This design was run with modified .lib files in place of the original ASAP7 PDK's. Gate delays, capacitances and power were changed (see the excerpt below), so these are not the results of the original ASAP7. The PDK's .lef, .gds and wire RC files are unchanged.

$ cat src/rtl/spi_deserializer.sv
// spi_deserializer
//   Receive side of the SPI link. Samples sclk/mosi (asynchronous to clk),
//   assembles DATAWIDTH-bit words MSB-first on sclk rising edges and hands
//   each completed word to the RX FIFO through a single-cycle write strobe.
//
// Ports
//   clk        system clock, all registers on its rising edge
//   rst_n      asynchronous active-low reset
//   sclk       SPI serial clock (asynchronous)
//   mosi       SPI serial data (asynchronous)
//   full       RX FIFO full flag, sampled only on the final-bit sclk rise
//   writeData  last word written to the FIFO, held between writes
//   writeEn    one-cycle FIFO write strobe
//   overflow   one-cycle pulse: completed word dropped because FIFO full
//   frame_err  one-cycle pulse: partial word dropped after sclk went idle
//   busy       high while a word is partially received

`ifndef DATA_WIDTH
`define DATA_WIDTH 8
`endif
`ifndef BIT_COUNTER_WIDTH
`define BIT_COUNTER_WIDTH 4
`endif

module spi_deserializer #(
  parameter int DATAWIDTH       = `DATA_WIDTH,
  parameter int BITCOUNTERWIDTH = `BIT_COUNTER_WIDTH,
  parameter int TIMEOUT         = 64
) (
  input  logic                 clk,
  input  logic                 rst_n,
  input  logic                 sclk,
  input  logic                 mosi,
  input  logic                 full,
  output logic [DATAWIDTH-1:0] writeData,
  output logic                 writeEn,
  output logic                 overflow,
  output logic                 frame_err,
  output logic                 busy
);

  localparam int IDLEW = $clog2(TIMEOUT + 1);
  localparam logic [BITCOUNTERWIDTH-1:0] LAST_CNT   = BITCOUNTERWIDTH'(DATAWIDTH);
  localparam logic [IDLEW-1:0]           IDLE_LIMIT = IDLEW'(TIMEOUT - 1);

  typedef enum logic {IDLE, RECV} state_t;

  state_t                   state;
  logic                     sclk_m, sclk_s, sclk_d;
  logic                     mosi_m, mosi_s;
  logic                     rise;
  // The final bit of a word is taken straight from mosi_s, so only the
  // DATAWIDTH-1 earlier bits need to be held.
  logic [DATAWIDTH-2:0]     shift_reg;
  logic [DATAWIDTH-1:0]     shift_next;
  logic [BITCOUNTERWIDTH-1:0] bit_cnt;
  logic [BITCOUNTERWIDTH-1:0] bit_cnt_inc;
  logic [IDLEW-1:0]         idle_cnt;

  always_ff @(posedge clk or negedge rst_n) begin
    if (!rst_n) begin
      sclk_m <= 1'b0;
      sclk_s <= 1'b0;
      sclk_d <= 1'b0;
      mosi_m <= 1'b0;
      mosi_s <= 1'b0;
    end else begin
      sclk_m <= sclk;
      sclk_s <= sclk_m;
      sclk_d <= sclk_s;
      mosi_m <= mosi;
      mosi_s <= mosi_m;
    end
  end

  always_comb begin
    rise        = sclk_s & ~sclk_d;
    shift_next  = {shift_reg, mosi_s};
    bit_cnt_inc = bit_cnt + 1'b1;
    busy        = (state == RECV);
  end

  always_ff @(posedge clk or negedge rst_n) begin
    if (!rst_n) begin
      state     <= IDLE;
      shift_reg <= '0;
      bit_cnt   <= '0;
      idle_cnt  <= '0;
      writeData <= '0;
      writeEn   <= 1'b0;
      overflow  <= 1'b0;
      frame_err <= 1'b0;
    end else begin
      writeEn   <= 1'b0;
      overflow  <= 1'b0;
      frame_err <= 1'b0;
      if (rise) begin
        shift_reg <= shift_next[DATAWIDTH-2:0];
      end
      case (state)
        IDLE: begin
          if (rise) begin
            bit_cnt  <= BITCOUNTERWIDTH'(1);
            idle_cnt <= '0;
            state    <= RECV;
          end
        end
        RECV: begin
          if (rise) begin
            idle_cnt <= '0;
            if (bit_cnt_inc == LAST_CNT) begin
              bit_cnt <= '0;
              state   <= IDLE;
              if (full) begin
                overflow <= 1'b1;
              end else begin
                writeData <= shift_next;
                writeEn   <= 1'b1;
              end
            end else begin
              bit_cnt <= bit_cnt_inc;
            end
          end else if (idle_cnt == IDLE_LIMIT) begin
            frame_err <= 1'b1;
            bit_cnt   <= '0;
            shift_reg <= '0;
            idle_cnt  <= '0;
            state     <= IDLE;
          end else begin
            idle_cnt <= idle_cnt + 1'b1;
          end
        end
        default: state <= IDLE;
      endcase
    end
  end

endmodule

$ cat config.mk
export PLATFORM = asap7
export DESIGN_NAME = spi_deserializer
export DESIGN_NICKNAME = d
export VERILOG_FILES = /design/src/rtl/spi_deserializer.sv
export SDC_FILE = /design/constraint.sdc
export NUM_CORES = 1
export LEC_CHECK = 0
export BUFFER_PORTS_ARGS = -buffer_cell BUFx2_ASAP7_75t_R
export CAP_MARGIN = 40
export CORE_ASPECT_RATIO = 0.7
export CORE_MARGIN = 1
export CORE_UTILIZATION = 58
export CORNER = WC
export CTS_CLUSTER_DIAMETER = 30
export CTS_CLUSTER_SIZE = 30
export DETAILED_ROUTE_END_ITERATION = 8
export PLACE_DENSITY = 0.8
export SLEW_MARGIN = 10
export SYNTH_ARGS = -nofsm -noshare
export SYNTH_HDL_FRONTEND = slang
export SYNTH_SLANG_ARGS = --single-unit
export WC_NLDM_LIB_FILES = /design/modified/asap7sc7p5t_AO_RVT_SS_nldm_211120.lib /design/modified/asap7sc7p5t_INVBUF_RVT_SS_nldm_220122.lib /design/modified/asap7sc7p5t_OA_RVT_SS_nldm_211120.lib /design/modified/asap7sc7p5t_SIMPLE_RVT_SS_nldm_211120.lib /design/modified/asap7sc7p5t_SEQ_RVT_SS_nldm_220123.lib
$ cat constraint.sdc
# times in ps, capacitances in fF
create_clock -name clk -period 420 [get_ports clk]
set_clock_uncertainty 15 [all_clocks]
set_input_delay 42 -clock clk [delete_from_list [all_inputs] [get_ports clk]]
set_output_delay 42 -clock clk [all_outputs]
set_load 2 [all_outputs]
$ cat asap7_excerpts/config.mk
# Excerpt of asap7/config.mk
# A value set with ?= is a default, which the design's own settings replace.
export DONT_USE_CELLS          = *x1p*_ASAP7* *xp*_ASAP7*
export DONT_USE_CELLS          += SDF* ICG*
export IO_PLACER_H             ?= M4
export IO_PLACER_V             ?= M5
export PLACE_DENSITY ?= 0.60
export MIN_ROUTING_LAYER       ?= M2
export MIN_CLK_ROUTING_LAYER   ?= M4
export MAX_ROUTING_LAYER       ?= M7
$ cat asap7_excerpts/tech.lef
# Excerpt of asap7/lef/asap7_tech_1x_201209.lef
LAYER M2
  TYPE ROUTING ;
  DIRECTION HORIZONTAL ;
  WIDTH 0.018 ;
  PITCH 0.045 0.036 ;
END M2
LAYER M3
  TYPE ROUTING ;
  DIRECTION VERTICAL ;
  PITCH 0.036 ;
  WIDTH 0.018 ;
END M3
LAYER M4
  TYPE ROUTING ;
  DIRECTION HORIZONTAL ;
  PITCH 0.048 ;
  WIDTH 0.024 ;
END M4
LAYER M5
  TYPE ROUTING ;
  DIRECTION VERTICAL ;
  PITCH 0.048 ;
  WIDTH 0.024 ;
END M5
LAYER M6
  TYPE ROUTING ;
  DIRECTION HORIZONTAL ;
  PITCH 0.064 ;
  WIDTH 0.032 ;
END M6
LAYER M7
  TYPE ROUTING ;
  DIRECTION VERTICAL ;
  PITCH 0.064 ;
  WIDTH 0.032 ;
  TYPE ROUTING ;
  DIRECTION VERTICAL ;
END M7
# Excerpt of asap7/lef/asap7sc7p5t_28_R_1x_220121a.lef
SITE asap7sc7p5t
  CLASS CORE ;
  SIZE 0.054 BY 0.270 ;
END asap7sc7p5t
$ cat asap7_excerpts/setRC.tcl
# Excerpt of asap7/setRC.tcl
# Resistance in kohm and capacitance in fF, per um of wire. Final timing uses extracted values instead.
set_layer_rc -layer M2 -resistance 4.62311E-02 -capacitance 1.84542E-01
set_layer_rc -layer M3 -resistance 3.63251E-02 -capacitance 1.53955E-01
set_layer_rc -layer M4 -resistance 2.03083E-02 -capacitance 1.89434E-01
set_layer_rc -layer M5 -resistance 1.93005E-02 -capacitance 1.71593E-01
set_layer_rc -layer M6 -resistance 1.18619E-02 -capacitance 1.76146E-01
set_layer_rc -layer M7 -resistance 1.25311E-02 -capacitance 1.47030E-01
set_wire_rc -signal -resistance 3.23151E-02 -capacitance 1.73323E-01
set_wire_rc -clock -resistance 5.13971E-02 -capacitance 1.44549E-01
$ cat asap7_excerpts/modified/cells.lib
/* modified .lib (not the original values) */
/* An excerpt, not the whole library; the values are the modified ones that the flow read. Cells:
   for some kinds of gate, the type with the most total area after synthesis of run 1. It also
   covers part of the worst setup path after synthesis of run 1. Some of that path's arcs have their
   delay table, with only the index points near the path's slews and loads. Where several tables fit
   an arc's edges, the slowest sets its delay; tables that set no delay on this path are left out.
   The other tables are samples, cut to their first index points. All files have the units and
   conditions of the first. Everything else is left out. */
/* /design/modified/asap7sc7p5t_AO_RVT_SS_nldm_211120.lib (modified) */
library (asap7sc7p5t_AO_RVT_SS_nldm_211120) {
  delay_model : table_lookup;
  capacitive_load_unit (1,ff);
  leakage_power_unit : "1pW";
  time_unit : "1ps";
  voltage_unit : "1V";
  input_threshold_pct_fall : 50;
  input_threshold_pct_rise : 50;
  nom_voltage : 0.63;
  output_threshold_pct_fall : 50;
  output_threshold_pct_rise : 50;
  slew_lower_threshold_pct_fall : 10;
  slew_lower_threshold_pct_rise : 10;
  slew_upper_threshold_pct_fall : 90;
  slew_upper_threshold_pct_rise : 90;
  lu_table_template (delay_template_7x7_x1) {
    variable_1 : input_net_transition;
    variable_2 : total_output_net_capacitance;
  }
  power_lut_template (power_template_7x7_x1) {
    variable_1 : input_transition_time;
    variable_2 : total_output_net_capacitance;
  }
  cell (AOI21x1_ASAP7_75t_R) {
    area : 0.11664;
    leakage_power () {
      value : 1700.24;
    }
    pin (Y) {
      direction : output;
      function : "(!A1 * !B) + (!A2 * !B)";
      timing () {
        related_pin : "A1";
        timing_sense : negative_unate;
        timing_type : combinational;
        cell_rise (delay_template_7x7_x1) {
          index_1 ("5, 10");
          index_2 ("0.36, 0.72, 1.44");
          values ( \
            "10.7196, 12.9074, 17.1199", \
            "11.7777, 13.9815, 18.2549" \
          );
        }
      }
      internal_power () {
        related_pin : "B";
        when : "(!A1 * !A2)";
        rise_power (power_template_7x7_x1) {
          index_1 ("5, 10");
          index_2 ("0.36, 0.72, 1.44");
          values ( \
            "0.180587, 0.182798, 0.184949", \
            "0.177475, 0.178647, 0.181691" \
          );
        }
      }
    }
    pin (A1) {
      direction : input;
      capacitance : 0.957388;
      rise_capacitance : 0.949353;
      fall_capacitance : 0.957388;
    }
    pin (A2) {
      direction : input;
      capacitance : 0.823377;
      rise_capacitance : 0.823377;
      fall_capacitance : 0.821286;
    }
    pin (B) {
      direction : input;
      capacitance : 0.991706;
      rise_capacitance : 0.991706;
      fall_capacitance : 0.989743;
    }
  }
}
/* /design/modified/asap7sc7p5t_INVBUF_RVT_SS_nldm_220122.lib (modified) */
library (asap7sc7p5t_INVBUF_RVT_SS_nldm_211120) {
  lu_table_template (delay_template_7x7_x1) {
    variable_1 : input_net_transition;
    variable_2 : total_output_net_capacitance;
  }
  cell (BUFx2_ASAP7_75t_R) {
    area : 0.0729;
    leakage_power () {
      value : 1395.57;
    }
    pin (Y) {
      direction : output;
      function : "A";
      timing () {
        related_pin : "A";
        timing_sense : positive_unate;
        timing_type : combinational;
        cell_rise (delay_template_7x7_x1) {
          index_1 ("5, 10, 20");
          index_2 ("1.44, 2.88");
          values ( \
            "14.1561, 17.2288", \
            "15.2564, 18.3428", \
            "17.3403, 20.3988" \
          );
        }
      }
    }
    pin (A) {
      direction : input;
      capacitance : 0.471045;
      rise_capacitance : 0.471045;
      fall_capacitance : 0.470929;
    }
  }
  cell (INVx1_ASAP7_75t_R) {
    area : 0.04374;
    leakage_power () {
      value : 975.878;
    }
    pin (Y) {
      direction : output;
      function : "!A";
      timing () {
        related_pin : "A";
        timing_sense : negative_unate;
        timing_type : combinational;
        cell_rise (delay_template_7x7_x1) {
          index_1 ("5, 10");
          index_2 ("0.72, 1.44, 2.88");
          values ( \
            "7.84946, 11.5524, 18.8642", \
            "9.24735, 12.9758, 20.296" \
          );
        }
      }
    }
    pin (A) {
      direction : input;
      capacitance : 0.555615;
      rise_capacitance : 0.555615;
      fall_capacitance : 0.554988;
    }
  }
}
/* /design/modified/asap7sc7p5t_OA_RVT_SS_nldm_211120.lib (modified) */
library (asap7sc7p5t_OA_RVT_SS_nldm_211120) {
  lu_table_template (delay_template_7x7_x1) {
    variable_1 : input_net_transition;
    variable_2 : total_output_net_capacitance;
  }
  power_lut_template (power_template_7x7_x1) {
    variable_1 : input_transition_time;
    variable_2 : total_output_net_capacitance;
  }
  cell (OA211x2_ASAP7_75t_R) {
    area : 0.11664;
    pin (Y) {
      direction : output;
      function : "(A1 * B * C) + (A2 * B * C)";
      timing () {
        related_pin : "C";
        timing_sense : positive_unate;
        timing_type : combinational;
        when : "(A1 * !A2 * B)";
        cell_rise (delay_template_7x7_x1) {
          index_1 ("10, 20, 40");
          index_2 ("1.44, 2.88");
          values ( \
            "29.7189, 34.4701", \
            "31.3449, 36.1033", \
            "34.2082, 38.9203" \
          );
        }
      }
    }
    pin (A1) {
      direction : input;
      capacitance : 0.307712;
      rise_capacitance : 0.306037;
      fall_capacitance : 0.307712;
    }
    pin (A2) {
      direction : input;
      capacitance : 0.327354;
      rise_capacitance : 0.327354;
      fall_capacitance : 0.327048;
    }
    pin (B) {
      direction : input;
      capacitance : 0.248161;
      rise_capacitance : 0.248161;
      fall_capacitance : 0.244756;
    }
    pin (C) {
      direction : input;
      capacitance : 0.255106;
      rise_capacitance : 0.255106;
      fall_capacitance : 0.250423;
    }
  }
  cell (OA21x2_ASAP7_75t_R) {
    area : 0.10206;
    leakage_power () {
      value : 3069.69;
    }
    pin (Y) {
      direction : output;
      function : "(A1 * B) + (A2 * B)";
      internal_power () {
        related_pin : "B";
        when : "(!A1 * A2)";
        rise_power (power_template_7x7_x1) {
          index_1 ("5, 10");
          index_2 ("1.44, 2.88");
          values ( \
            "0.170691, 0.178189", \
            "0.168303, 0.175537" \
          );
        }
      }
    }
    pin (A1) {
      direction : input;
      capacitance : 0.348843;
      rise_capacitance : 0.345665;
      fall_capacitance : 0.348843;
    }
    pin (A2) {
      direction : input;
      capacitance : 0.369188;
      rise_capacitance : 0.369188;
      fall_capacitance : 0.368659;
    }
    pin (B) {
      direction : input;
      capacitance : 0.361493;
      rise_capacitance : 0.361493;
      fall_capacitance : 0.357372;
    }
  }
}
/* /design/modified/asap7sc7p5t_SIMPLE_RVT_SS_nldm_211120.lib (modified) */
library (asap7sc7p5t_SIMPLE_RVT_SS_nldm_211120) {
  lu_table_template (delay_template_7x7_x1) {
    variable_1 : input_net_transition;
    variable_2 : total_output_net_capacitance;
  }
  cell (AND3x1_ASAP7_75t_R) {
    area : 0.08748;
    leakage_power () {
      value : 1794.28;
    }
    pin (Y) {
      direction : output;
      function : "(A * B * C)";
      timing () {
        related_pin : "A";
        timing_sense : positive_unate;
        timing_type : combinational;
        cell_rise (delay_template_7x7_x1) {
          index_1 ("5, 10, 20");
          index_2 ("0.72, 1.44, 2.88");
          values ( \
            "20.0651, 23.7152, 30.0476", \
            "20.8225, 24.4511, 30.8016", \
            "22.5586, 26.1979, 32.5439" \
          );
        }
      }
    }
    pin (A) {
      direction : input;
      capacitance : 0.422474;
      rise_capacitance : 0.421225;
      fall_capacitance : 0.422474;
    }
    pin (B) {
      direction : input;
      capacitance : 0.393572;
      rise_capacitance : 0.393572;
      fall_capacitance : 0.386528;
    }
    pin (C) {
      direction : input;
      capacitance : 0.392964;
      rise_capacitance : 0.392964;
      fall_capacitance : 0.384558;
    }
  }
  cell (NAND2x1_ASAP7_75t_R) {
    area : 0.08748;
    leakage_power () {
      value : 907.711;
    }
    pin (Y) {
      direction : output;
      function : "(!A) + (!B)";
      timing () {
        related_pin : "B";
        timing_sense : negative_unate;
        timing_type : combinational;
        cell_rise (delay_template_7x7_x1) {
          index_1 ("20, 40");
          index_2 ("0.72, 1.44");
          values ( \
            "10.7043, 13.615", \
            "14.0944, 17.9265" \
          );
        }
      }
    }
    pin (A) {
      direction : input;
      capacitance : 0.850907;
      rise_capacitance : 0.850907;
      fall_capacitance : 0.821026;
    }
    pin (B) {
      direction : input;
      capacitance : 0.850488;
      rise_capacitance : 0.850404;
      fall_capacitance : 0.850488;
    }
  }
  cell (NOR2x1_ASAP7_75t_R) {
    area : 0.08748;
    leakage_power () {
      value : 1677.14;
    }
    pin (Y) {
      direction : output;
      function : "(!A * !B)";
      timing () {
        related_pin : "A";
        timing_sense : negative_unate;
        timing_type : combinational;
        cell_rise (delay_template_7x7_x1) {
          index_1 ("5, 10, 20");
          index_2 ("0.72, 1.44");
          values ( \
            "9.76129, 13.0164", \
            "10.9038, 14.183", \
            "12.8815, 16.1853" \
          );
        }
      }
    }
    pin (A) {
      direction : input;
      capacitance : 0.893195;
      rise_capacitance : 0.867437;
      fall_capacitance : 0.893195;
    }
    pin (B) {
      direction : input;
      capacitance : 0.907871;
      rise_capacitance : 0.907871;
      fall_capacitance : 0.906234;
    }
  }
  cell (OR2x2_ASAP7_75t_R) {
    area : 0.08748;
    pin (Y) {
      direction : output;
      function : "(A) + (B)";
      timing () {
        related_pin : "B";
        timing_sense : positive_unate;
        timing_type : combinational;
        cell_fall (delay_template_7x7_x1) {
          index_1 ("20, 40, 80");
          index_2 ("1.44, 2.88");
          values ( \
            "41.8985, 47.5515", \
            "48.6391, 54.2474", \
            "59.3259, 65.1852" \
          );
        }
      }
    }
    pin (A) {
      direction : input;
      capacitance : 0.406809;
      rise_capacitance : 0.399593;
      fall_capacitance : 0.406809;
    }
    pin (B) {
      direction : input;
      capacitance : 0.418666;
      rise_capacitance : 0.418666;
      fall_capacitance : 0.417801;
    }
  }
  cell (OR4x1_ASAP7_75t_R) {
    area : 0.10206;
    leakage_power () {
      value : 1084.6;
    }
    pin (Y) {
      direction : output;
      function : "(A) + (B) + (C) + (D)";
    }
    pin (A) {
      direction : input;
      capacitance : 0.47643;
      rise_capacitance : 0.47643;
      fall_capacitance : 0.474006;
    }
    pin (B) {
      direction : input;
      capacitance : 0.438497;
      rise_capacitance : 0.432994;
      fall_capacitance : 0.438497;
    }
    pin (C) {
      direction : input;
      capacitance : 0.435034;
      rise_capacitance : 0.428234;
      fall_capacitance : 0.435034;
    }
    pin (D) {
      direction : input;
      capacitance : 0.451454;
      rise_capacitance : 0.44315;
      fall_capacitance : 0.451454;
    }
  }
  cell (OR5x2_ASAP7_75t_R) {
    area : 0.13122;
    pin (Y) {
      direction : output;
      function : "(A) + (B) + (C) + (D) + (E)";
      timing () {
        related_pin : "C";
        timing_sense : positive_unate;
        timing_type : combinational;
        cell_fall (delay_template_7x7_x1) {
          index_1 ("20, 40, 80, 160");
          index_2 ("1.44, 2.88");
          values ( \
            "93.0576, 101.839", \
            "96.7091, 105.524", \
            "103.862, 112.648", \
            "115.803, 124.848" \
          );
        }
      }
    }
    pin (A) {
      direction : input;
      capacitance : 0.414845;
      rise_capacitance : 0.414845;
      fall_capacitance : 0.40881;
    }
    pin (B) {
      direction : input;
      capacitance : 0.371583;
      rise_capacitance : 0.368512;
      fall_capacitance : 0.371583;
    }
    pin (C) {
      direction : input;
      capacitance : 0.370162;
      rise_capacitance : 0.365358;
      fall_capacitance : 0.370162;
    }
    pin (D) {
      direction : input;
      capacitance : 0.372178;
      rise_capacitance : 0.365719;
      fall_capacitance : 0.372178;
    }
    pin (E) {
      direction : input;
      capacitance : 0.404648;
      rise_capacitance : 0.39615;
      fall_capacitance : 0.404648;
    }
  }
  cell (TIEHIx1_ASAP7_75t_R) {
    area : 0.04374;
    leakage_power () {
      value : 1.15109;
    }
    pin (H) {
      direction : output;
      function : "1";
    }
  }
  cell (XOR2x2_ASAP7_75t_R) {
    area : 0.16038;
    leakage_power () {
      value : 4575.23;
    }
    pin (Y) {
      direction : output;
      function : "(A * !B) + (!A * B)";
      timing () {
        related_pin : "A";
        timing_sense : positive_unate;
        timing_type : combinational;
        when : "!B";
        cell_rise (delay_template_7x7_x1) {
          index_1 ("5, 10, 20");
          index_2 ("1.44, 2.88");
          values ( \
            "28.833, 34.1623", \
            "30.1043, 35.4223", \
            "32.2945, 37.6122" \
          );
        }
      }
    }
    pin (A) {
      direction : input;
      capacitance : 0.652386;
      rise_capacitance : 0.6033;
      fall_capacitance : 0.652386;
    }
    pin (B) {
      direction : input;
      capacitance : 0.69389;
      rise_capacitance : 0.69389;
      fall_capacitance : 0.687727;
    }
  }
}
/* /design/modified/asap7sc7p5t_SEQ_RVT_SS_nldm_220123.lib (modified) */
library (asap7sc7p5t_SEQ_RVT_SS_nldm_220123) {
  lu_table_template (delay_template_7x7) {
    variable_1 : input_net_transition;
    variable_2 : total_output_net_capacitance;
  }
  power_lut_template (passive_power_template_7x1) {
    variable_1 : input_transition_time;
  }
  cell (DFFASRHQNx1_ASAP7_75t_R) {
    area : 0.37908;
    leakage_power () {
      value : 3243.56;
    }
    pin (QN) {
      direction : output;
      function : "IQN";
      timing () {
        related_pin : "CLK";
        timing_sense : non_unate;
        timing_type : rising_edge;
        cell_fall (delay_template_7x7) {
          index_1 ("5, 10");
          index_2 ("0.72, 1.44, 2.88");
          values ( \
            "73.1142, 81.6255, 94.5435", \
            "74.7814, 83.312, 96.2325" \
          );
        }
      }
    }
    pin (CLK) {
      direction : input;
      capacitance : 0.433982;
      rise_capacitance : 0.433982;
      fall_capacitance : 0.433396;
      internal_power () {
        when : "(!D * !RESETN * !SETN * !QN)";
        rise_power (passive_power_template_7x1) {
          index_1 ("5, 10, 20");
          values ( \
            "0.258967, 0.257049, 0.254011" \
          );
        }
      }
    }
    pin (D) {
      direction : input;
      capacitance : 0.527811;
      rise_capacitance : 0.527811;
      fall_capacitance : 0.521693;
    }
    pin (RESETN) {
      direction : input;
      capacitance : 0.704025;
      rise_capacitance : 0.704025;
      fall_capacitance : 0.701066;
    }
    pin (SETN) {
      direction : input;
      capacitance : 1.02641;
      rise_capacitance : 1.02641;
      fall_capacitance : 1.0259;
    }
    ff (IQN,IQNN) {
      clear : "!SETN";
      clocked_on : "CLK";
      next_state : "!D";
      preset : "!RESETN";
    }
  }
}
(results with the modified .lib)
# Word level (Yosys, flattened, before mapping)
# Index checks and enable logic that the tools add are counted.
[word_totals]
ff_bits = 35
input_bits = 5
out_inout_bits = 12
word_cells = 54
[classes]
add_sub_neg = 2
n_eq_ne = 4
mux = 29
bitwise_logic = 4
n_reduce_logical = 2
[op_table]
columns = ["operator", "count"]
rows = [
  ["$mux 7", 7],
  ["$mux 4", 4],
  ["$mux 1", 15],
  ["$pmux 7 s2", 1],
  ["$pmux 4 s2", 1],
  ["$add 7x1->7 const B", 1],
  ["$eq 7x6->1 const B", 1],
  ["$add 4x1->4 const B", 1],
  ["$eq 4x4->1 const B", 1],
  ["$reduce_and 4->1", 1],
  ["$ne 3x1->1 const B", 1],
  ["$not 1->1", 3],
  ["$ne 2x2->1 const B", 1],
  ["$pmux 1 s2", 1],
  ["$reduce_and 2->1", 1],
  ["$and 1x1->1", 1],
]

# Depth between registers and ports, before layout
# Gate-level depths: netlist of run 1.
[logic_depth]
ltp_word = 6
depth_mapped = 6
ltp_nobuf = 4

# Worst setup path before layout of run 1
# No wires, ideal clock.
[synth_timing]
path_type = "flip-flop to flip-flop"
from = "register idle_cnt[2]"
to = "register idle_cnt[5]"
setup_ps = 29.0
arrival_time_ps = 286.1
required_time_ps = 376.0
path_slack_ps = 89.9
path_stages_with_launch = 6
path_buffers = 1
period_less_slack_ps = 330.1
cell_sequence = "DFFASRHQNx1 OR5x2 OR2x2 NAND2x1 OA211x2 BUFx2"
[synth_via]
elab_chain_cells = 4
word_cells_on_any_way = 5
classes_between = "add/sub: 1; eq/ne: 1; mux: 3"
[synth_rtl]
columns = ["item", "line", "rtl"]
rows = [
  ["start: declaration", "58", "logic [IDLEW-1:0] idle_cnt;"],
  ["start signal: assignment", "130", "idle_cnt <= idle_cnt + 1'b1;"],
  ["$add 7x1->7 / $eq 7x6->1 (equally long branches)", "130, 123", ""],
  ["$mux 7 (*)", "123", "end else if (idle_cnt == IDLE_LIMIT) begin"],
  ["$mux 7 (*)", "109", "if (rise) begin"],
  ["$pmux 7 s2 (*)", "100", "case (state)"],
]
# Mark *: on every way between the ends. The rest lies on a longest branch, timed or not.
# A chain may end at the register's enable or synchronous reset.

# Final worst setup path of run 1
[layout_timing]
from = "register bit_cnt[0]"
to = "register overflow"
[layout_via]
elab_chain_cells = 5
[layout_rtl]
columns = ["item", "line", "rtl"]
rows = [
  ["start: declaration", "56", "logic [BITCOUNTERWIDTH-1:0] bit_cnt;"],
  ["start signal: assignment", "121", "bit_cnt <= bit_cnt_inc;"],
  ["$add 4x1->4", "79", "bit_cnt_inc = bit_cnt + 1'b1;"],
  ["$eq 4x4->1", "111", "if (bit_cnt_inc == LAST_CNT) begin"],
  ["$mux 1", "111", ""],
  ["$mux 1", "109", ""],
  ["$mux 1", "100", ""],
  ["end signal: assignment", "91", "overflow <= 1'b0;"],
  ["end signal: assignment", "95", "overflow <= 1'b0;"],
  ["end signal: assignment", "115", "overflow <= 1'b1;"],
  ["end: declaration", "37", "output logic overflow,"],
]
# Every way passes these cells.

# Use of the excerpt's cells after synthesis of run 1
[synth_cells_by_type]
columns = ["cell_type", "count", "area_um2"]
rows = [
  ["DFFASRHQNx1", 35, 13.268],
  ["AOI21x1", 9, 1.050],
  ["OA21x2", 10, 1.021],
  ["INVx1", 22, 0.962],
  ["BUFx2", 9, 0.656],
  ["NAND2x1", 7, 0.612],
  ["AND3x1", 6, 0.525],
  ["OR4x1", 5, 0.510],
  ["NOR2x1", 4, 0.350],
  ["XOR2x2", 2, 0.321],
  ["OR2x2", 3, 0.262],
  ["OA211x2", 2, 0.233],
  ["OR5x2", 1, 0.131],
  ["TIEHIx1", 1, 0.044],
  ["types not in the excerpt (10)", 25, 2.974],
  ["total", 141, 22.920],
]

# Slew, load and delay along the worst setup path after synthesis of run 1
# No wires, ideal clock.
[synth_path_start]
path_type = "flip-flop to flip-flop"
launch_clk_at_ps = 0.0
[synth_path_arcs]
columns = ["cell_type", "arc", "edges", "in_slew_ps", "load_cap_fF", "cell_delay_ps"]
rows = [
  ["DFFASRHQNx1", "CLK -> QN", "rise -> fall", 0.0, 2.41, 88.6],
  ["OR5x2", "C -> Y", "fall -> fall", 50.2, 1.65, 99.8],
  ["OR2x2", "B -> Y", "fall -> fall", 36.6, 1.56, 48.0],
  ["NAND2x1", "B -> Y", "fall -> rise", 20.2, 0.26, 8.9],
  ["OA211x2", "C -> Y", "rise -> rise", 13.7, 0.47, 27.1],
  ["BUFx2", "A -> Y", "rise -> rise", 11.6, 0.53, 13.6],
]
[synth_path_end]
arrival_time_ps = 286.1
required_time_ps = 376.0
path_slack_ps = 89.9

(results with the modified .lib)
==> results of run 1 <==
[path summary, 6_finish.rpt]
| path | startpoint | slack (ps) | end |
|---|---|---|---|
| max in group asynchronous | rst_n | 346 | bit_cnt[2] |
| worst max register to register | bit_cnt[0] | 81 | overflow |
| worst max-delay path | bit_cnt[0] | 81 | overflow |
| min in group asynchronous | rst_n | 8 | writeData[5] |
| worst min register to register | sclk_m | 43 | sclk_s |
| worst min-delay path | sclk | 4 | sclk_m |
[power breakdown]
part           total [mW]  leakage (nW)  switching (mW)  internal [mW]
logic              0.0435           153          0.0190         0.0243
registers           0.109          66.5          0.0122         0.0963
clock network      0.0339          5.86          0.0234         0.0106
total               0.186           226          0.0546          0.131
[routing by layer]
metal  GRT usage, %  vias up  wire, um
M7                0        -         0
M6                0        0         0
M5             2.68        0        11
M4             2.76       15        33
M3             13.5       66       167
M2             15.7      789       131
M1                -      524         -
[logic make-up (layout without fill, tap and decap cells)]
group / after synthesis / count (layout) / synth area share, %
AO/OA/AOI/OAI: 33 / 33 / 16.9
other: 1 / 35 / 0.191
buffers and inverters: 35 / 53 / 9.35
XOR/XNOR: 2 / 2 / 1.40
flip-flops: 35 / 35 / 57.9
AND/OR/NAND/NOR: 35 / 35 / 14.2
[placed cells by master (no fill, tap or decap), types with 3 or more instances in the layout]
| master | netlist | layout |
|---|---|---|
| OR3x1 | 4 | 4 |
| OR2x2 | 3 | 3 |
| OAI22x1 | 7 | 7 |
| OAI21x1 | 3 | 3 |
| INVx1 | 22 | 22 |
| TIEHIx1 | 1 | 35 |
| AND3x1 | 6 | 6 |
| OA21x2 | 10 | 10 |
| DFFASRHQNx1 | 35 | 35 |
| NAND2x1 | 7 | 7 |
| BUFx2 | 9 | 27 |
| OR4x1 | 5 | 5 |
| AOI21x1 | 9 | 9 |
| NOR2x1 | 4 | 4 |
| AND2x2 | 3 | 3 |
[what timing repair did]
| item | in CTS | in global routing |
|---|---|---|
| hold endpoints to repair | 30 | 1 |
| setup buffers | 0 | 0 |
| hold buffers | 5 | 1 |
[worst max-delay path: cells and delay by family (launching register included)]
kind | cells | cell delay (ps)
flip-flops | 1 | 114
buffers and inverters | 1 | 13
AND/OR/NAND/NOR | 2 | 170
[through the flow]
step	cell area, um^2	instances	power, mW
finish	26.7	231	0.186
global route	26.7	231	0.192
CTS	26.6	230	0.186
detailed placement	25.7	218	0.153
global placement	25.7	218	0.152
floorplan	24.4	175	0.148
[area by class of cell]
cell class | count | area [um^2] | share of cell area, %
clock buffers | 6 | 0.481 | 1.81
clock inverters | 1 | 0.0583 | 0.219
inverters | 22 | 0.962 | 3.61
multi-input cells | 70 | 7.46 | 28.0
flip-flops and latches | 35 | 13.3 | 49.8
well taps | 38 | 1.11 | 4.16
tie cells | 35 | 1.53 | 5.74
repair buffers | 24 | 1.78 | 6.67
==> metrics.cfg, run 1 <==
[outcome]
outcome = finished clean

[global_routing]
grt-ovfl-total = 0
grt_pass1_vias = 1335
grt_max_degree = 36
grt_pass1_wl_um = 601
grt_usage_pct = 6.98

[power]
power_density_nw_per_um2 = 6980
p_leak_nw = 226
vdd_drop_max_v = 0.00204

[critical_path]
worstPathRequired_ps = 422
worstSetupStartpointType = register
cp-end-kind = register
reg2regPathDepth = 3
worst_path_most_repeated_cell = OR4x1
max_stage_delay_ps = 114
path_max_fanout = 7
path_class = register to register
worst_ep_arrival_time_ps = 341
path_cells = OR4x1 > OR4x1 > INVx1
cp_slowest_cell = DFFASRHQNx1

[layout]
diodes = 0
largest_reg_flops = 8
utilization_pct = 69.7
area_growth_pct = 16.3
fillCellCount = 188
drive_above_1_share_pct = 27.5
final_nets = 198

[placed_design]
routabilityCongestion = 0.562
hpwlAfterDp_um = 242
pre_cts_ws_ps = 87.6
port_buffers = 16

[clock_tree]
clk_root_buffer_cell = BUFx2
cts_resized = 0
clock_path_buffers = 2
clk_pin_slew_ps = 27
h-tree-depth = 2
clkLatencyLatePin_ps = 42
clock_sinks = 35
cts_inserted_buffers = 5
cts_tree = done

[sta]
slew_headroom_pct = 53.8
post-route-min-period_ps = 339
fin_tns_setup_ps = 0
grt_setup_unrepaired = no
finalCritPeriodShare_pct = 80.8
finalSetupViolCount = 0
setup_slack_ps = 80.6
fmax_mhz = 2950
hold_ws_ps = 4.50
final_max_slew_viol_count = 0
worstMarginPinSlew_ps = 148
hold_violations = 0

[floorplanning]
row_count = 19
die_w_um = 9.51
die_y_um = 7.26
start_util_pct = 60.0
core_area_um2 = 38.2
io_pins = 17
die-area_um2 = 69.1

[yosys]
ys_types = 24
ys.warnings.count = 1
syn_area_um2 = 22.9
synthFlopType = DFFASRHQNx1
ys_ff_latch = 35
synth_common_cells = DFFASRHQNx1 (35), INVx1 (22), OA21x2 (10)
yosysSeqAreaShare_pct = 57.9
yosysTopAreaCell = DFFASRHQNx1
yosysTopAreaCellShare_pct = 57.9
async_flop_share_pct = 100
synth_area_leaders = DFFASRHQNx1 (58%), AOI21x1 (4.6%), OAI22x1 (4.5%), OA21x2 (4.5%), INVx1 (4.2%)
synthCells = 141
synth_area_per_cell_um2 = 0.163
synthMostInstantiatedCell = DFFASRHQNx1

[drt]
wire_per_inst_um = 1.48
via_per_inst = 6.03
drt_iter0_drc = 19
wl_um = 343
drc_errors = 0
firstDrtPassIters = 3
vias = 1394
postRouteAntennaNets = 0

[run]
cap_violations = 0

[worst_hold_path]
hp-class = input port to register
hold_depth = 3

No activity file was read; power rests on OpenSTA's default activity.
==> run 2: changes to the inputs <==
Settings changed: ABC_AREA from default to 1, CORE_UTILIZATION 58 to 59, PLACE_DENSITY 0.8 to 0.81.
Clock period 420 ps to 340 ps, I/O delays scaled along.
(results with the modified .lib)
==> run 2 against run 1 <==
Non-clock buffer count increased by 4. Clock power increased by 32%. Wire length increased by 10%. Highest routed layer unchanged. Setup slack got worse by 35 ps.
==> metrics.cfg, run 2 <==
[critical_path]
max_stage_delay_ps = 122  ; was 114 ps
worstPathRequired_ps = 340  ; was 422 ps
r2r_setup_slack_ps = 46  ; was 81 ps
worst_ep_arrival_time_ps = 294  ; was 341 ps
worstSetupStartpointType = register  ; unchanged
cp-end-kind = register  ; unchanged
cp_slowest_cell = DFFASRHQNx1  ; unchanged
reg2reg_to = writeData[5]  ; was overflow
critical-path-top-delay-family = flip-flops  ; was simple AND/OR/NAND/NOR gates
path_cells = NAND2x2 > INVx1 > NAND3x1 > OAI21x1 > OAI21x1  ; was OR4x1 > OR4x1 > INVx1
worst_path_most_repeated_cell = OAI21x1  ; was OR4x1
reg2regPathDepth = 5  ; was 3
path_max_fanout = 17  ; was 7
path_buf_inv = 1  ; unchanged
path_class = register to register  ; unchanged
r2r-start = sclk_d  ; was bit_cnt[0]

[sta]
finalCritPeriodShare_pct = 86.5  ; was 80.8%
grt_setup_unrepaired = no  ; unchanged
final_max_slew_viol_count = 0  ; unchanged
fmax_mhz = 3400  ; was 2950 MHz
fin_tns_setup_ps = 0  ; unchanged
finalSetupViolCount = 0  ; unchanged
worstMarginPinSlew_ps = 96.0  ; was 148 ps
post-route-min-period_ps = 294  ; was 339 ps
slew_headroom_pct = 70.0  ; was 53.8%
hold_violations = 0  ; unchanged

[power]
switching_share_pct = 34.6  ; was 29.4%
combinationalPowerShare_pct = 31.2  ; was 23.4%
internal_power_uw = 187  ; was 131 uW
pwr-share-clk_pct = 15.6  ; was 18.2%
finalPower_uw = 286  ; was 186 uW
power_density_nw_per_um2 = 9570  ; was 6980 nW/um^2
vdd_drop_max_v = 0.00311  ; was 0.00204 V
pwr-share-seq_pct = 53.2  ; was 58.4%
p_leak_nw = 288  ; was 226 nW
p_sw_uw = 99.0  ; was 54.6 uW

[global_routing]
grt_pass1_wl_um = 645  ; was 601 um
grt_usage_pct = 6.85  ; was 6.98%
grt_pass1_vias = 1427  ; was 1,335
grt-ovfl-total = 0  ; unchanged
grt_max_degree = 19  ; was 36

[yosys]
synth_area_per_cell_um2 = 0.156  ; was 0.163 um^2
ys_ff_latch = 35  ; unchanged
synthFlopType = DFFASRHQNx1  ; unchanged
yosysTopAreaCellShare_pct = 52.7  ; was 57.9%
synthMostInstantiatedCell = DFFASRHQNx1  ; unchanged
ys_types = 26  ; was 24
synth_common_cells = DFFASRHQNx1 (35), OAI21x1 (27), INVx1 (25)  ; was DFFASRHQNx1 (35), INVx1 (22), OA21x2 (10)
synthCells = 161  ; was 141
yosysSeqAreaShare_pct = 52.7  ; was 57.9%
synth_area_leaders = DFFASRHQNx1 (53%), OAI21x1 (13%), NOR2x1 (4.9%), INVx1 (4.3%), NAND2x1 (4.2%)  ; was DFFASRHQNx1 (58%), AOI21x1 (4.6%), OAI22x1 (4.5%), OA21x2 (4.5%), INVx1 (4.2%)
ys.warnings.count = 1  ; unchanged
async_flop_share_pct = 100  ; unchanged
yosysTopAreaCell = DFFASRHQNx1  ; unchanged
syn_area_um2 = 25.2  ; was 22.9 um^2

[drt]
drt_iter0_drc = 27  ; was 19
drc_errors = 0  ; unchanged
wl_um = 378  ; was 343 um
via_per_inst = 5.73  ; was 6.03
highest_layer = M5  ; unchanged
wl_m2_um = 143  ; was 131 um
wl_m3_um = 187  ; was 167 um
firstDrtPassIters = 4  ; was 3
postRouteAntennaNets = 0  ; unchanged
wire_per_inst_um = 1.43  ; was 1.48 um
vias = 1512  ; was 1,394
wl_m4_um = 38  ; was 33 um

[clock_tree]
clock_sinks = 35  ; unchanged
h-tree-depth = 2  ; unchanged
cts_resized = 0  ; unchanged
clk_pin_slew_ps = 32  ; was 27 ps
cts_inserted_buffers = 5  ; unchanged
clock_path_buffers = 2  ; unchanged
clk_root_buffer_cell = BUFx2  ; unchanged
cts_tree = done  ; unchanged
clkLatencyLatePin_ps = 43  ; was 42 ps

[placed_design]
placed_area_um2 = 28.5  ; was 25.7 um^2
port_buffers = 16  ; unchanged
routabilityCongestion = 0.529  ; was 0.562
hpwlAfterDp_um = 270  ; was 242 um

[outcome]
outcome = finished clean  ; unchanged

[layout]
largest_reg_flops = 8  ; unchanged
diodes = 0  ; unchanged
area_growth_pct = 18.6  ; was 16.3%
drive_above_1_share_pct = 23.5  ; was 27.5%
fillCellCount = 201  ; was 188
fin_area_um2 = 29.9  ; was 26.7 um^2
final_nets = 230  ; was 198
layout_common_cells = DFFASRHQNx1 (35), TIEHIx1 (35), BUFx2 (32), OAI21x1 (27), INVx1 (25)  ; was DFFASRHQNx1 (35), TIEHIx1 (35), BUFx2 (27), INVx1 (22), OA21x2 (10)

[run]
cap_violations = 0  ; unchanged

[floorplanning]
row_count = 19  ; unchanged
start_util_pct = 63.1  ; was 60.0%
io_pins = 17  ; unchanged
die-area_um2 = 73.2  ; was 69.1 um^2
core_area_um2 = 39.9  ; was 38.2 um^2
die_w_um = 9.81  ; was 9.51 um
die_y_um = 7.47  ; was 7.26 um

[worst_hold_path]
hp-class = input port to asynchronous set/reset pin  ; was input port to register

## run 2: cell types whose count changed in the layout (fill, tap and decap cells not counted), moves of 5 or more
cell / change
OR4x1: -5
AOI21x1: -7
BUFx2: +5
NOR2x1: +10
OA21x2: -10
AO21x1: +7
OAI22x1: -5
AND3x1: +5
NAND2x1: +5
OAI21x1: +24
## run 2: worst min-delay path: cells and delay by family
family | cells | cell delay [ps]
buffers and inverters | 4 | 71
## run 2: worst max-delay path by stage
| stage | start | end | slack, ps | cells after the start |
|---|---|---|---|---|
| global route | sclk_d | writeData[5] | 32 | 5 |
| CTS | sclk_d | writeData[5] | 47 | 5 |
| floorplan | sclk_d | writeData[1] | 90 | 5 |
| global placement | sclk_d | writeData[2] | 61 | 5 |
| detailed placement | sclk_d | writeData[5] | 54 | 5 |
| finish | sclk_d | writeData[5] | 46 | 5 |
## run 2: logic make-up after synthesis
kind of cell	count (synthesis)	synth area share [%]
AOI/OAI and AO/OA	39	17.4
xor gates and xnor gates	3	1.91
buffers and inverters	33	7.82
DFF	35	52.7
other	1	0.174
and+or+nand+nor	50	20.0
## run 2: layer usage
metal,GRT usage [%],up-vias
M1,-,597
M2,15.4,827
M3,13.7,73
M4,2.63,15
M5,1.85,0
M6,0,0
M7,0,-
## run 2: metrics by stage
| stage | hold slack, ps | setup slack, ps | instances | utilization, % |
|---|---|---|---|---|
| after floorplan | -6.71 | 90.3 | 195 | - |
| after global placement | 16.6 | 61.5 | 245 | 71.3 |
| after detailed placement | 16.6 | 53.5 | 245 | 71.3 |
| after CTS | 5.59 | 46.9 | 264 | 74.9 |
| after global routing | 5.41 | 32.3 | 264 | 74.9 |
| final | 6.47 | 46.0 | 264 | 74.9 |
## run 2: final cells by class
type / instances / area, um^2 / area share (%)
Multi-Input combinational cell: 92 / 9.90 / 33.2
Tie cell: 35 / 1.53 / 5.13
Sequential cell: 35 / 13.3 / 44.4
Clock buffer: 5 / 0.365 / 1.22
Clock inverter: 3 / 0.233 / 0.781
Timing Repair Buffer: 28 / 2.06 / 6.88
Inverter: 28 / 1.40 / 4.69
Tap cell: 38 / 1.11 / 3.71
## run 2: timing repair
action,4_1_cts,5_1_grt
hold buffers,11,0
endpoints found under the hold margin,46,0
setup buffers,0,0
## run 2: power groups by stage
stage / Combinational, mW / Sequential, mW / Clock (mW)
finish: 0.0891 / 0.152 / 0.0446
CTS: 0.0897 / 0.152 / 0.0452
detailed placement: 0.0880 / 0.155 / 0
global placement: 0.0862 / 0.154 / 0
global route: 0.0947 / 0.154 / 0.0474
floorplan: 0.0740 / 0.151 / 0
==> run 3: changes to the inputs <==
Settings changed: RECOVER_POWER from default to 100.
(results with the modified .lib)
==> run 3 against run 2 <==
Non-clock buffer count stayed put. Cell count stayed put. Register-to-register slack hardly changed. Setup slack better by 1.1 ps. Sequential cell count stayed put. Critical endpoint unchanged. Largest cell class unchanged.
==> metrics.cfg, run 3 (same netlist as run 2, synthesis figures left out) <==
[outcome]
outcome = finished clean  ; unchanged

[sta]
fmax_mhz = 3410  ; was 3400 MHz
slew_headroom_pct = 70.4  ; was 70.0%
worstMarginPinSlew_ps = 94.8  ; was 96.0 ps
fin_tns_setup_ps = 0  ; unchanged
final_max_slew_viol_count = 0  ; unchanged
grt_setup_unrepaired = no  ; unchanged
finalSetupViolCount = 0  ; unchanged
hold_violations = 0  ; unchanged
finalCritPeriodShare_pct = 86.1  ; was 86.5%
post-route-min-period_ps = 293  ; was 294 ps

[floorplanning]
die-area_um2 = 73.2  ; unchanged
row_count = 19  ; unchanged
io_pins = 17  ; unchanged
die_y_um = 7.47  ; unchanged
die_w_um = 9.81  ; unchanged
start_util_pct = 63.1  ; unchanged
core_area_um2 = 39.9  ; unchanged

[critical_path]
worst_path_most_repeated_cell = OAI21x1  ; unchanged
reg2reg_to = writeData[5]  ; unchanged
worst-path-stages = 5  ; unchanged
worstPathRequired_ps = 340  ; about the same
path_max_fanout = 17  ; unchanged
cp-end-kind = register  ; unchanged
worst_ep_arrival_time_ps = 293  ; was 294 ps
path_class = register to register  ; unchanged
critical-path-top-delay-family = flip-flops  ; unchanged
path_buf_inv = 1  ; unchanged
critPathCapture = writeData[5]  ; unchanged
path_cells = NAND2x2 > INVx1 > NAND3x1 > OAI21x1 > OAI21x1  ; unchanged
reg2regPathDepth = 5  ; unchanged
max_stage_delay_ps = 121  ; was 122 ps
r2r_setup_slack_ps = 47  ; was 46 ps
startpoint = sclk_d  ; unchanged
r2r-start = sclk_d  ; unchanged
cp_slowest_cell = DFFASRHQNx1  ; unchanged
worstSetupStartpointType = register  ; unchanged

[clock_tree]
h-tree-depth = 2  ; unchanged
cts_inserted_buffers = 5  ; unchanged
clock_sinks = 35  ; unchanged
clk_root_buffer_cell = BUFx2  ; unchanged
cts_resized = 0  ; unchanged
cts_tree = done  ; unchanged
clkLatencyLatePin_ps = 43  ; about the same
clock_path_buffers = 2  ; unchanged
ctsHoldBuffers = 11  ; unchanged
cts_setup_buffers = 0  ; unchanged
clk_pin_slew_ps = 33  ; was 32 ps

[global_routing]
grt_usage_pct = 6.85  ; unchanged
grt_pass1_vias = 1427  ; unchanged
grt_max_degree = 19  ; unchanged
grt_pass1_wl_um = 645  ; unchanged
grt-ovfl-total = 0  ; unchanged

[placed_design]
hpwlAfterDp_um = 270  ; unchanged
routabilityCongestion = 0.529  ; unchanged
port_buffers = 16  ; unchanged

[run]
cap_violations = 0  ; unchanged

[worst_hold_path]
hp-class = input port to asynchronous set/reset pin  ; unchanged

[drt]
wire_per_inst_um = 1.43  ; about the same
drt_iter0_drc = 31  ; was 27
wl_um = 377  ; was 378 um
drc_errors = 0  ; unchanged
postRouteAntennaNets = 0  ; unchanged
firstDrtPassIters = 4  ; unchanged
vias = 1530  ; was 1,512
via_per_inst = 5.80  ; was 5.73

[layout]
drive_above_1_share_pct = 21.7  ; was 23.5%
final_nets = 230  ; unchanged
fillCellCount = 204  ; was 201
utilization_pct = 74.2  ; was 74.9%
area_growth_pct = 17.5  ; was 18.6%
largest_reg_flops = 8  ; unchanged
layout_common_cells = DFFASRHQNx1 (35), TIEHIx1 (35), BUFx2 (32), OAI21x1 (27), INVx1 (26)  ; was DFFASRHQNx1 (35), TIEHIx1 (35), BUFx2 (32), OAI21x1 (27), INVx1 (25)
diodes = 0  ; unchanged

[power]
finalPower_uw = 285  ; was 286 uW
power_density_nw_per_um2 = 9630  ; was 9570 nW/um^2
p_leak_nw = 283  ; was 288 nW
vdd_drop_max_v = 0.00311  ; about the same

run 3: cell types whose count changed in the layout (fill, tap and decap cells not counted):
cell	previous run	this run
INVx1	25	26
INVx5	1	0
AND4x1	0	1
NAND3x1	1	2
NOR2x2	2	1
NOR2x1	14	15
AND4x2	1	0
NAND3x2	1	0
run 3: routing by layer:
layer / part of all wire [%] / wire length, um / track usage [%]
M2: 38 / 144 / 15.4
M3: 50 / 188 / 13.7
M4: 9.5 / 36 / 2.63
M5: 2.1 / 8 / 1.85
M6: 0 / 0 / 0
M7: 0 / 0 / 0
run 3: where the power goes:
group          switching [mW]  total (mW)  internal, mW
clock network          0.0330      0.0448        0.0117
logic                  0.0466      0.0884        0.0416
registers              0.0188       0.152         0.133
total                  0.0985       0.285         0.186
run 3: worst min-delay path by stage:
stage / startpoint / end / slack [ps]
floorplan: rst_n / bit_cnt[0] / -7
global route: sclk / sclk_m / 5
global placement: mosi / mosi_m / 17
CTS: sclk / sclk_m / 6
detailed placement: sclk / sclk_m / 17
finish: rst_n / shift_reg[4] / 6
run 3: final cells by class:
class | count | area [um^2] | share of cell area [%]
Clock buffer | 5 | 0.365 | 1.23
Timing Repair Buffer | 28 | 2.06 | 6.95
Inverter | 28 | 1.34 | 4.53
Clock inverter | 3 | 0.233 | 0.788
Sequential cell | 35 | 13.3 | 44.8
Tap cell | 38 | 1.11 | 3.74
Multi-Input combinational cell | 92 | 9.70 | 32.8
Tie cell | 35 | 1.53 | 5.17
run 3: stage by stage:
| stage | cell area [um^2] | hold WS, ps | setup WS [ps] | cells |
|---|---|---|---|---|
| after floorplan | 26.7 | -6.71 | 90.3 | 195 |
| after global placement | 28.5 | 16.6 | 61.5 | 245 |
| after detailed placement | 28.5 | 16.6 | 53.5 | 245 |
| after CTS | 29.9 | 5.59 | 46.9 | 264 |
| after global routing | 29.6 | 5.41 | 32.4 | 264 |
| final | 29.6 | 6.35 | 47.1 | 264 |
run 3: worst register-to-register path, delay by kind of cell (launching register included):
family,cells,stage delay [ps]
flip-flops,1,121
AND/OR/NAND/NOR,2,81
AO/OA/AOI/OAI,2,28
buffers and inverters,1,21
